==> src/rtl/adder_pkg.sv <==
// Shared definitions for the pipelined add/subtract unit.
// Optional feature macro: ADDER_SAT_EN (adds the per-beat saturation request bit).
package adder_pkg;

  // Operation encoding on in_sub.
  localparam logic ADD_OP = 1'b0;
  localparam logic SUB_OP = 1'b1;

  // Sideband that travels with each beat through the slices. The carry field
  // is the carry into the next slice (or out of the MSB once the beat reaches
  // the last stage).
  typedef struct packed {
    logic sub;
`ifdef ADDER_SAT_EN
    logic sat;
`endif
    logic carry;
    logic a_sign;
    logic b_sign;
  } side_t;

  // Width of one carry-chain slice.
  function automatic int slice_width(input int width, input int stages);
    return width / stages;
  endfunction

endpackage

==> src/rtl/adder_slice.sv <==
// One registered S-bit slice of the carry chain: slice add, carry register,
// stage valid bit and the advance (stall) decision for that stage.
module adder_slice
  import adder_pkg::*;
#(
  parameter int S = 8
) (
  input  logic         clk,
  input  logic         reset,
  input  logic         in_valid,
  input  logic         next_advance,
  input  logic [S-1:0] a,
  input  logic [S-1:0] b,
  input  side_t        side_in,
  output logic         valid,
  output logic         advance,
  output logic [S-1:0] sum,
  output side_t        side_out
);

  logic [S:0] total;
  side_t      side_next;

  // Subtract inverts B in every slice; the +1 enters as slice 0's carry-in.
  always_comb begin
    total           = {1'b0, a} + {1'b0, b ^ {S{side_in.sub}}} + {{S{1'b0}}, side_in.carry};
    side_next       = side_in;
    side_next.carry = total[S];
  end

  // A stage moves when it is empty or when its contents move on downstream.
  assign advance = !valid || next_advance;

  // Stage registers load only when the stage advances, so a stalled beat holds.
  always_ff @(posedge clk or posedge reset) begin
    if (reset) begin
      valid    <= 1'b0;
      sum      <= '0;
      side_out <= '0;
    end else if (advance) begin
      valid    <= in_valid;
      sum      <= total[S-1:0];
      side_out <= side_next;
    end
  end

endmodule

==> src/rtl/pipelined_adder.sv <==
// Pipelined add/subtract with carry/overflow/zero flags and valid/ready on
// both sides. The carry chain is cut into STAGES registered slices; upper
// operand slices ride along in skew registers and finished lower result
// slices ride along in deskew registers.
// Optional feature macro: ADDER_SAT_EN (in_sat port and signed clamp).
module pipelined_adder
  import adder_pkg::*;
#(
  parameter int WIDTH  = 32,
  parameter int STAGES = 4
) (
  input  logic             clk,
  input  logic             reset,
  input  logic             in_valid,
  output logic             in_ready,
  input  logic [WIDTH-1:0] in_a,
  input  logic [WIDTH-1:0] in_b,
  input  logic             in_sub,
`ifdef ADDER_SAT_EN
  input  logic             in_sat,
`endif
  output logic             out_valid,
  input  logic             out_ready,
  output logic [WIDTH-1:0] out_result,
  output logic             out_carry,
  output logic             out_overflow,
  output logic             out_zero
);

  localparam int S = slice_width(WIDTH, STAGES);

  logic [WIDTH-1:0] raw_result;
  side_t            last_side;
  logic             ovf;

  generate
    for (genvar gi = 0; gi < STAGES; gi++) begin : g_stage
      // Operand slices gi..STAGES-1 presented to this stage.
      logic [(STAGES-gi)*S-1:0] a_src;
      logic [(STAGES-gi)*S-1:0] b_src;
      side_t                    side_src;
      logic                     valid_src;
      logic                     next_adv;
      logic                     adv;
      logic                     vld;
      logic [S-1:0]             sum;
      side_t                    side_q;
      // Result slices 0..gi as held by this stage.
      logic [(gi+1)*S-1:0]      res_out;

      if (gi == 0) begin : g_head
        // Build the sideband for a new beat; slice 0 carry-in is the subtract bit.
        always_comb begin
          side_src        = '0;
          side_src.sub    = (in_sub == SUB_OP);
          side_src.carry  = (in_sub == SUB_OP);
          side_src.a_sign = in_a[WIDTH-1];
          side_src.b_sign = in_b[WIDTH-1];
`ifdef ADDER_SAT_EN
          side_src.sat    = in_sat;
`endif
        end
        assign a_src     = in_a;
        assign b_src     = in_b;
        assign valid_src = in_valid;
        assign res_out   = sum;
      end else begin : g_body
        logic [gi*S-1:0] lo_reg;

        assign a_src     = g_stage[gi-1].g_fwd.a_skew;
        assign b_src     = g_stage[gi-1].g_fwd.b_skew;
        assign side_src  = g_stage[gi-1].side_q;
        assign valid_src = g_stage[gi-1].vld;

        // Deskew: carry the already-finished lower result slices forward.
        always_ff @(posedge clk or posedge reset) begin
          if (reset) begin
            lo_reg <= '0;
          end else if (adv) begin
            lo_reg <= g_stage[gi-1].res_out;
          end
        end

        assign res_out = {sum, lo_reg};
      end

      if (gi < STAGES-1) begin : g_fwd
        logic [(STAGES-gi-1)*S-1:0] a_skew;
        logic [(STAGES-gi-1)*S-1:0] b_skew;

        // Skew: hand the not-yet-added operand slices to the next stage.
        always_ff @(posedge clk or posedge reset) begin
          if (reset) begin
            a_skew <= '0;
            b_skew <= '0;
          end else if (adv) begin
            a_skew <= a_src[(STAGES-gi)*S-1:S];
            b_skew <= b_src[(STAGES-gi)*S-1:S];
          end
        end

        assign next_adv = g_stage[gi+1].adv;
      end else begin : g_tail
        assign next_adv = out_ready;
      end

      adder_slice #(
        .S(S)
      ) u_slice (
        .clk         (clk),
        .reset       (reset),
        .in_valid    (valid_src),
        .next_advance(next_adv),
        .a           (a_src[S-1:0]),
        .b           (b_src[S-1:0]),
        .side_in     (side_src),
        .valid       (vld),
        .advance     (adv),
        .sum         (sum),
        .side_out    (side_q)
      );
    end
  endgenerate

  assign raw_result = g_stage[STAGES-1].res_out;
  assign last_side  = g_stage[STAGES-1].side_q;
  assign out_valid  = g_stage[STAGES-1].vld;
  assign in_ready   = g_stage[0].adv;

  // Flags from the last stage; overflow compares against the effective B sign.
  always_comb begin
    ovf = (last_side.a_sign == (last_side.b_sign ^ last_side.sub)) &&
          (raw_result[WIDTH-1] != last_side.a_sign);
    out_result = raw_result;
`ifdef ADDER_SAT_EN
    if (last_side.sat && ovf) begin
      out_result = last_side.a_sign ? {1'b1, {(WIDTH-1){1'b0}}}
                                    : {1'b0, {(WIDTH-1){1'b1}}};
    end
`endif
    out_carry    = last_side.carry;
    out_overflow = ovf;
    // Qualified by valid so the idle/reset value is 0 rather than "result is zero".
    out_zero     = out_valid && (out_result == '0);
  end

endmodule

==> config.mk <==
export PLATFORM = asap7
export DESIGN_NAME = pipelined_adder
export DESIGN_NICKNAME = d
export VERILOG_FILES = /design/src/rtl/adder_pkg.sv /design/src/rtl/adder_slice.sv /design/src/rtl/pipelined_adder.sv
export SDC_FILE = /design/constraint.sdc
export NUM_CORES = 1
export LEC_CHECK = 0
export BUFFER_PORTS_ARGS = -buffer_cell BUFx2_ASAP7_75t_R
export CORE_MARGIN = 2
export CORE_UTILIZATION = 55
export CORNER = WC
export DETAILED_ROUTE_END_ITERATION = 12
export MAX_ROUTING_LAYER = M5
export PLACE_DENSITY_LB_ADDON = 0.2
export RECOVER_POWER = 25
export SYNTH_ARGS = -nofsm -noshare
export SYNTH_HDL_FRONTEND = slang
export SYNTH_SLANG_ARGS = --single-unit
==> constraint.sdc <==
# times in ps, capacitances in fF
create_clock -name clk -period 920 [get_ports clk]
set_input_delay 92 -clock clk [delete_from_list [all_inputs] [get_ports clk]]
set_output_delay 92 -clock clk [all_outputs]
set_load 2 [all_outputs]
==> results of run 1 <==
-- final timing paths --
| check | to | slack, ps | startpoint |
|---|---|---|---|
| worst min register to register | g_stage[1].u_slice.valid$_DFFE_PP0P_ | 76 | g_stage[0].u_slice.valid$_DFFE_PP0P_ |
| worst max-delay path | in_ready | 187 | g_stage[2].u_slice.valid$_DFFE_PP0P_ |
| max in group asynchronous | g_stage[0].g_fwd.b_skew[8]$_DFFE_PP0P_ | 476 | reset |
| worst max register to register | g_stage[3].u_slice.sum[6]$_DFFE_PP0P_ | 265 | g_stage[2].u_slice.side_out[3]$_DFFE_PP0P_ |
| min in group clk | g_stage[0].g_fwd.b_skew[4]$_DFFE_PP0P_ | 12 | in_b[12] |
| worst min-delay path | g_stage[3].g_body.lo_reg[2]$_DFFE_PP0P_ | 11 | reset |
-- cell type report --
class	instances	area [um^2]
clock buffers	17	3.368
clock inverters	15	4.097
fillers	1527	98.63
inverters	94	4.272
multi-input cells	720	79.91
flip-flops and latches	190	72.03
well taps	124	3.616
tie cells	190	8.311
repair buffers	156	11.42
-- power by group through the flow --
stage          Clock (mW)  Combinational (mW)  Sequential (mW)
6_report            0.162               0.328            0.300
5_1_grt             0.170               0.346            0.305
4_1_cts             0.164               0.330            0.301
3_5_place_dp            0               0.327            0.305
3_3_place_gp            0               0.323            0.304
2_1_floorplan           0               0.298            0.290
-- worst reg2reg max path: stages, from the launching register on --
cell and delay (ps):
DFFASRHQNx1 86, BUFx2 71, XOR2x2 64, FAx1 38, INVx1 41, FAx1 67
OR2x2 54, INVx1 16, MAJx2 47, OR4x1 74, AND5x1 48, NOR3x1 20
-- metal layers --
metal | share of wire (%) | vias to the layer above | global-route usage [%]
M2 | 41 | 5681 | 19.02
M3 | 48 | 411 | 14.77
M6 | 0 | 0 | -
M7 | 0 | - | -
M4 | 7.9 | 64 | 2.099
M1 | - | 3963 | -
M5 | 2.8 | 0 | 1.850
-- synthesized netlist by cell type (all sizes together), types with 4 or more instances --
cell	instances
NAND2	82
OA211	33
DFFASRHQN	190
OA31	5
BUF	73
AO221	10
AND5	4
OA21	73
OAI22	5
MAJ	11
NOR2	65
AOI211	10
OR4	6
XNOR2	56
AND4	10
XOR2	18
AOI21	72
AO21	77
FA	7
AND2	94
OR2	21
AND3	8
AO31	8
OAI21	6
OR3	13
INV	94
-- cells by family after synthesis --
logic type      count (synthesis)
flops                         190
simple gates                  311
xor+xnor                       74
other cells                     1
fa+ha+maj                      18
buf+inv                       167
compound gates                317
==> impl_metrics.env, run 1 <==
export IMPL_setup_total_negative_slack_ps=0
export IMPL_cp_num_buf_inv=2
export IMPL_num_rows=62
export IMPL_synth_xor_xnor_area_share_pct=7.368
export IMPL_synth_seq_area_share_pct=44.50
export IMPL_pwr_share_seq_pct=38.0
export IMPL_core_area_um2=285.7
export IMPL_hold_worst_slack_ps=10.93
export IMPL_routability_driven_placement_congestion_ratio=0.6074
export IMPL_most_frequent_cells_in_the_layout="DFFASRHQNx1 (190), TIEHIx1 (190), BUFx2 (153)"
export IMPL_remaining_drc_errors=0
export IMPL_design_final_nets=1445
export IMPL_yosys_area_share_adder_pct=1.774
export IMPL_wirelength_m2_um=1179
export IMPL_vias_per_cell=6.719
export IMPL_area_growth_syn_to_layout_pct=15.54
export IMPL_grt_first_pass_wirelength_um=4644
export IMPL_detailed_routed_wire_length_on_m3_um=1362
export IMPL_remaining_max_slew_budget_at_the_tightest_pin_pct=-102.0
export IMPL_post_route_cells_drive_above_1_share_pct=37.34
export IMPL_port_buffer_count=105
export IMPL_max_freq_ghz=1.365
export IMPL_p_int_mw=0.4991
export IMPL_cts_num_sinks=190
export IMPL_detailedPlacementHpwl_um=2149
export IMPL_timing_hold_worst_class="primary input to async pin"
export IMPL_post_synth_num_cell_types=44
export IMPL_status="complete, but fails checks"
export IMPL_critPathSlowestCell="DFFASRHQNx1"
export IMPL_start_kind="flip-flop"
export IMPL_synth_main_ff_cell="DFFASRHQNx1"
export IMPL_clockPowerShare_pct=20.5
export IMPL_synth_comb_area_leader="compound AO/OA/AOI/OAI gates"
export IMPL_post_synth_instance_area_um2=161.9
export IMPL_report_power_total_mw=0.7901
export IMPL_finalWorstSetupSlack_ps=187.3
export IMPL_worst_slew_pin_transition_ps=646.4
export IMPL_power_density_mw_per_mm2=4225
export IMPL_timing_critical_path_to_type="primary output"
export IMPL_final_setup_viol_count=0
export IMPL_power_switching_share_pct=36.62
export IMPL_leak_pwr_nw=1623
export IMPL_maxCapViolCount=0
export IMPL_wl_per_cell_um=1.890
export IMPL_p_sw_mw=0.2893
export IMPL_synthesis_instances=1078
export IMPL_cts_htree_levels=4
export IMPL_globalRouteOverflowTotal=0
export IMPL_ant_nets=0
export IMPL_initial_drt_markers=331
export IMPL_worst_r2r_cell_count=11
export IMPL_synth_seq_cells=190
export IMPL_cts_tree="done"
export IMPL_crit_required_ps=828
export IMPL_finClkSkew_ps=11.83
export IMPL_worst_endpoint_arrival_ps=641
export IMPL_highest_fanout_seen_on_the_critical_path=72
export IMPL_number_of_global_route_vias_before_repair=9282
export IMPL_comb_power_share_pct=41.5
export IMPL_min_period_ps=732.7
export IMPL_cts_setup_buffers=0
export IMPL_clk_tree_root_cell="BUFx4"
export IMPL_worst_case_setup_slack_after_placement_ps=267.9
export IMPL_cts_hold_fix_buffers=39
export IMPL_antennaDiodeCount=0
export IMPL_clk_latency_ps=131
export IMPL_drt_wl_total_um=2847
export IMPL_die_area_um2=447.5
export IMPL_synth_area_top_cells="DFFASRHQNx1 (44%), XNOR2x2 (5.3%), AOI21x1 (5.2%), AND2x2 (5.0%), OA21x2 (4.6%)"
export IMPL_design_portCount=106
export IMPL_finish_instance_area_um2=187.0
export IMPL_die_height_um=21.16
export IMPL_floorplan_initialDensity_pct=56.67
export IMPL_m4WireLength_um=225
export IMPL_finish_utilization_pct=65.47
export IMPL_synth_compound_area_share_pct=22.86
export IMPL_place_area_um2=176.8
export IMPL_syn_area_per_cell_um2=0.1502
export IMPL_hold_viol=0
export IMPL_num_vias=10120
export IMPL_fp_dieW_um=21.16
export IMPL_critical_path_class="flip-flop to primary output"
export IMPL_critical_path_top_delay_family="simple AND/OR/NAND/NOR gates"
export IMPL_grt_use_total_pct=10.04
export IMPL_critical_path_depth=5
export IMPL_fraction_of_synthesized_cell_area_taken_by_the_top_area_cell_type_pct=44.50
export IMPL_async_flop_share_pct=100.0
export IMPL_critical_path_max_stage_delay_ps=113
export IMPL_cts_reportedPaths_clkPinSlew_ps=31
export IMPL_grt_start_max_net_pins=99
export IMPL_final_max_slew_violation_count=94
export IMPL_stdcell_count=1506
export IMPL_cts_buffer_depth=2
export IMPL_timing_final_crit_share_pct=79.64
export IMPL_violations_in_the_final_reports="max-slew violations"
export IMPL_synth_top_cell_by_area="DFFASRHQNx1"
export IMPL_placedCellCount=1435
export IMPL_rsz_0062_raised_after_global_routing="no"
export IMPL_synthSimpleGateAreaFrac_pct=17.37
export IMPL_irDropWorstVdd_mv=1.597
export IMPL_tritoncts_num_buffers=17
export IMPL_critical_path_cell_chain="OR3x1 -> OR2x2 -> NOR2x1 -> INVx5 -> BUFx2"
export IMPL_detail_route_first_pass_iterations=4
export IMPL_ctsResizeCount=0
export IMPL_synth_warnings=1
(Power assumes the default switching activity.)
==> run 2, diff against run 1 <==
Clock period 920 ps to 620 ps, I/O delays scaled along.
==> impl_metrics.env, run 2 (synthesized netlist as in run 1, its figures left out) <==
export IMPL_status="completed"
export IMPL_vias_per_cell=6.713
export IMPL_ant_nets=0
export IMPL_die_height_um=21.16
export IMPL_filler_cell_count=1530
export IMPL_holdPathStages=4
export IMPL_grt_use_total_pct=10.23
export IMPL_finish_utilization_pct=66.41
export IMPL_critical_path_class="flip-flop to primary output"
export IMPL_highest_fanout_seen_on_the_critical_path=49
export IMPL_design_final_nets=1505
export IMPL_layout_area_seq_um2=72.03
export IMPL_cts_buffer_depth=2
export IMPL_area_of_the_multi_input_gates_um2=79.91
export IMPL_worst_case_setup_slack_after_placement_ps=33.80
export IMPL_globalRouteOverflowTotal=0
export IMPL_setup_total_negative_slack_ps=0
export IMPL_clk_latency_ps=128
export IMPL_cts_reportedPaths_clkPinSlew_ps=29
export IMPL_die_area_um2=447.5
export IMPL_startpoint_of_the_worst_hold_path="in_a[1]"
export IMPL_m4_track_demand_over_resource_in_global_routing_pct=1.628
export IMPL_grt_use_m3_pct=15.43
export IMPL_worst_endpoint_arrival_ps=534
export IMPL_worst_slew_pin_transition_ps=273.6
export IMPL_detailedPlacementHpwl_um=2198
export IMPL_fp_dieW_um=21.16
export IMPL_most_frequent_cells_in_the_layout="BUFx2 (210), DFFASRHQNx1 (190), TIEHIx1 (190)"
export IMPL_max_freq_ghz=1.679
export IMPL_reg2reg_slack_ps=28
export IMPL_initial_drt_markers=257
export IMPL_timing_hold_worst_class="primary input to flip-flop"
export IMPL_remaining_drc_errors=0
export IMPL_irDropWorstVdd_mv=2.779
export IMPL_core_area_um2=285.7
export IMPL_crit_required_ps=558
export IMPL_rsz_0062_raised_after_global_routing="no"
export IMPL_finClkSkew_ps=10.98
export IMPL_num_rows=62
export IMPL_cts_num_sinks=190
export IMPL_timing_final_crit_share_pct=96.07
export IMPL_num_vias=10510
export IMPL_grt_first_pass_wirelength_um=4754
export IMPL_maxCapViolCount=0
export IMPL_detail_route_first_pass_iterations=3
export IMPL_final_max_slew_violation_count=0
export IMPL_critical_path_cell_chain="OR3x1 -> OR2x2 -> NOR2x1 -> INVx5 -> BUFx2"
export IMPL_area_growth_syn_to_layout_pct=17.19
export IMPL_critical_path_max_stage_delay_ps=122
export IMPL_leak_pwr_nw=1669
export IMPL_cts_tree="done"
export IMPL_hold_viol=0
export IMPL_design_portCount=106
export IMPL_wl_per_cell_um=1.875
export IMPL_critPathSlowestCell="DFFASRHQNx1"
export IMPL_antennaDiodeCount=0
export IMPL_power_density_mw_per_mm2=6081
export IMPL_timing_critical_path_to_type="primary output"
export IMPL_min_period_ps=595.6
export IMPL_start_kind="flip-flop"
export IMPL_clk_tree_root_cell="BUFx4"
export IMPL_min_delay_worst_endpoint="g_stage[0].u_slice.sum[1]$_DFFE_PP0P_"
export IMPL_routability_driven_placement_congestion_ratio=0.6203
export IMPL_floorplan_initialDensity_pct=56.67
export IMPL_grt_start_max_net_pins=74
export IMPL_finalWorstSetupSlack_ps=24.37
export IMPL_ctsResizeCount=0
export IMPL_placedCellCount=1441
export IMPL_rr_endpoint="g_stage[3].u_slice.sum[6]$_DFFE_PP0P_"
export IMPL_remaining_max_slew_budget_at_the_tightest_pin_pct=14.51
export IMPL_stdcell_count=1566
export IMPL_globalRoutem2Util_pct=19.27
export IMPL_port_buffer_count=105
export IMPL_final_setup_viol_count=0
export IMPL_drt_wl_total_um=2936
export IMPL_worst_r2r_cell_count=10
export IMPL_hold_worst_slack_ps=5.738
export IMPL_post_route_cells_drive_above_1_share_pct=39.94
export IMPL_cts_htree_levels=4
export IMPL_layout_commonest_cell="BUFx2"
export IMPL_globalRoute_busiestLayer="M2"
export IMPL_timing_rr_start="g_stage[2].u_slice.side_out[3]$_DFFE_PP0P_"
export IMPL_number_of_global_route_vias_before_repair=9714
export IMPL_tritoncts_num_buffers=17
## run 2: where the power goes
part / internal (mW) / leakage [nW] / switching [mW]
clock network: 0.102 / 97.1 / 0.114
logic: 0.262 / 1090 / 0.227
registers: 0.373 / 486 / 0.0737
total: 0.737 / 1670 / 0.414
## run 2: how the worst max path moves through the flow
stage	from	end	slack, ps	cells after the start
6_report	g_stage[2].u_slice.valid$_DFFE_PP0P_	in_ready	24	5
5_1_grt	g_stage[2].u_slice.valid$_DFFE_PP0P_	in_ready	3	5
4_1_cts	g_stage[2].u_slice.valid$_DFFE_PP0P_	in_ready	24	5
3_5_place_dp	g_stage[2].u_slice.side_out[3]$_DFFE_PP0P_	g_stage[3].u_slice.sum[6]$_DFFE_PP0P_	34	10
3_3_place_gp	g_stage[2].u_slice.side_out[3]$_DFFE_PP0P_	g_stage[3].u_slice.sum[6]$_DFFE_PP0P_	41	10
2_1_floorplan	g_stage[2].u_slice.side_out[3]$_DFFE_PP0P_	g_stage[3].u_slice.sum[6]$_DFFE_PP0P_	1	12
## run 2: area by class of cell
type | count | area share (%)
timing repair buffer | 216 | 8.416
tie | 190 | 4.381
inverter | 94 | 2.252
sequential | 190 | 37.97
multi-input combinational | 720 | 42.13
clock buffer | 18 | 1.814
clock inverter | 14 | 1.138
tap | 124 | 1.906
## run 2: per-stage QoR
| stage | cell area [um^2] | total power [mW] |
|---|---|---|
| 3_5_place_dp | 177.4 | 0.9374 |
| 2_1_floorplan | 170.3 | 0.8730 |
| 5_1_grt | 189.7 | 1.197 |
| 3_3_place_gp | 177.4 | 0.9298 |
| 4_1_cts | 189.6 | 1.158 |
| 6_report | 189.7 | 1.154 |
## run 2: layer usage
| layer | up-vias | routed length, um |
|---|---|---|
| M1 | 4085 | - |
| M2 | 5905 | 1207 |
| M3 | 458 | 1421 |
| M4 | 65 | 215 |
| M5 | 0 | 92 |
| M6 | 0 | 0 |
| M7 | - | 0 |
## run 2: worst max-delay path, delay by kind of cell (launching register included)
kind | cells | cell delay (ps)
buf+inv | 2 | 118
simple gates | 3 | 155
flops | 1 | 122
## run 2: timing repair
action	in CTS	in global routing
hold endpoints to repair	121	5
setup buffers	0	0
hold buffers	91	2
==> run 3, diff against run 2 <==
Settings changed: RECOVER_POWER 25 to default.
==> impl_metrics.env, run 3 (synthesized netlist as in run 1, its figures left out) <==
export IMPL_status="completed"
export IMPL_remaining_drc_errors=0
export IMPL_leak_pwr_nw=1671
export IMPL_power_density_mw_per_mm2=6079
export IMPL_initial_drt_markers=257
export IMPL_core_area_um2=285.7
export IMPL_grt_use_total_pct=10.23
export IMPL_drt_wl_total_um=2935
export IMPL_p_int_mw=0.7374
export IMPL_grt_first_pass_wirelength_um=4754
export IMPL_clockPowerShare_pct=18.8
export IMPL_setup_total_negative_slack_ps=0
export IMPL_critical_path_class="flip-flop to primary output"
export IMPL_cts_setup_buffers=0
export IMPL_irDropWorstVdd_mv=2.779
export IMPL_cts_reportedPaths_clkPinSlew_ps=29
export IMPL_pwr_share_seq_pct=38.8
export IMPL_num_vias=10510
export IMPL_ant_nets=0
export IMPL_p_sw_mw=0.4145
export IMPL_tritoncts_num_buffers=17
export IMPL_most_frequent_cells_in_the_layout="BUFx2 (208), DFFASRHQNx1 (190), TIEHIx1 (190)"
export IMPL_number_of_global_route_vias_before_repair=9714
export IMPL_min_period_ps=595.6
export IMPL_remaining_max_slew_budget_at_the_tightest_pin_pct=19.45
export IMPL_timing_critical_path_to_type="primary output"
export IMPL_hold_worst_slack_ps=5.738
export IMPL_cts_tree="done"
export IMPL_worst_slew_pin_transition_ps=257.8
export IMPL_globalRouteOverflowTotal=0
export IMPL_clk_latency_ps=128
export IMPL_cts_num_sinks=190
export IMPL_timing_final_crit_share_pct=96.07
export IMPL_rsz_0062_raised_after_global_routing="no"
export IMPL_placedCellCount=1441
export IMPL_wl_per_cell_um=1.874
export IMPL_final_max_slew_violation_count=0
export IMPL_floorplan_initialDensity_pct=56.67
export IMPL_die_height_um=21.16
export IMPL_worst_endpoint_arrival_ps=534
export IMPL_area_growth_syn_to_layout_pct=17.23
export IMPL_hold_viol=0
export IMPL_cts_htree_levels=4
export IMPL_maxCapViolCount=0
export IMPL_start_kind="flip-flop"
export IMPL_port_buffer_count=105
export IMPL_finClkSkew_ps=10.98
export IMPL_highest_fanout_seen_on_the_critical_path=49
export IMPL_vias_per_cell=6.713
export IMPL_finish_instance_area_um2=189.8
export IMPL_clk_tree_root_cell="BUFx4"
export IMPL_max_freq_ghz=1.679
export IMPL_reg2reg_slack_ps=28
export IMPL_num_rows=62
export IMPL_detailedPlacementHpwl_um=2198
export IMPL_routability_driven_placement_congestion_ratio=0.6203
export IMPL_power_switching_share_pct=35.93
export IMPL_crit_required_ps=558
export IMPL_cts_buffer_depth=2
export IMPL_post_route_cells_drive_above_1_share_pct=39.94
export IMPL_antennaDiodeCount=0
export IMPL_fp_dieW_um=21.16
export IMPL_layout_commonest_cell="BUFx2"
export IMPL_report_power_total_mw=1.154
export IMPL_place_area_um2=177.4
export IMPL_design_final_nets=1505
export IMPL_grt_start_max_net_pins=74
export IMPL_design_portCount=106
export IMPL_die_area_um2=447.5
export IMPL_comb_power_share_pct=42.4
export IMPL_stdcell_count=1566
export IMPL_final_setup_viol_count=0
export IMPL_detail_route_first_pass_iterations=3
export IMPL_timing_hold_worst_class="primary input to flip-flop"
run 3: changes by cell type in the layout (fill, tap and decap cells not counted):
cell   change
BUFx2      -2
BUFx5      +1
BUFx3      +1
run 3: layout make-up:
| class | instances | area (um^2) |
|---|---|---|
| Fill cell | 1527 | 95.89 |
| Multi-Input combinational cell | 720 | 79.91 |
| Sequential cell | 190 | 72.03 |
| Timing Repair Buffer | 216 | 16.02 |
| Tie cell | 190 | 8.311 |
| Inverter | 94 | 4.272 |
| Tap cell | 124 | 3.616 |
| Clock buffer | 18 | 3.441 |
| Clock inverter | 14 | 2.158 |
run 3: final timing paths:
path                                                             from                                 endpoint  depth (start not counted)
setup / recovery                 g_stage[2].u_slice.valid$_DFFE_PP0P_                                 in_ready                          5
hold / removal                                                in_a[1]    g_stage[0].u_slice.sum[1]$_DFFE_PP0P_                          4
setup reg to reg           g_stage[2].u_slice.side_out[3]$_DFFE_PP0P_    g_stage[3].u_slice.sum[6]$_DFFE_PP0P_                         10
hold reg to reg                 g_stage[0].u_slice.sum[2]$_DFFE_PP0P_  g_stage[1].g_body.lo_reg[2]$_DFFE_PP0P_                          1
max in group asynchronous                                       reset    g_stage[2].u_slice.sum[7]$_DFFE_PP0P_                          5
min in group asynchronous                                       reset  g_stage[3].g_body.lo_reg[0]$_DFFE_PP0P_                          4
run 3: metal layers:
layer  vias up  track usage [%]  wire length, um
M4          65            1.628              215
M5           0            2.045               92
M6           0                -                0
M2        5905            19.27             1207
M7           -                -                0
M3         458            15.43             1421
M1        4085                -                -
run 3: worst max-delay path, cell delays in order (launching register included):
cell and delay, ps:
DFFASRHQNx1 122, OR3x1 74, OR2x2 47, NOR2x1 33, INVx5 60, BUFx2 58
run 3: power groups by stage:
stage	logic [mW]	registers, mW	clock network [mW]
final	0.490	0.448	0.216
after global routing	0.517	0.453	0.227
after CTS	0.492	0.448	0.219
after detailed placement	0.484	0.454	0
after global placement	0.478	0.452	0
after floorplan	0.442	0.431	0
run 3: per-stage QoR:
stage	utilization, %	setup slack (ps)
3_3_place_gp	62.10	41.42
4_1_cts	66.38	23.71
2_1_floorplan	-	1.242
6_report	66.43	24.37
3_5_place_dp	62.10	33.80
5_1_grt	66.43	3.286
run 3: repair_timing:
action / CTS / global route
gates resized for setup: 0 / 0
hold endpoints to repair: 121 / 5
hold buffers: 91 / 2
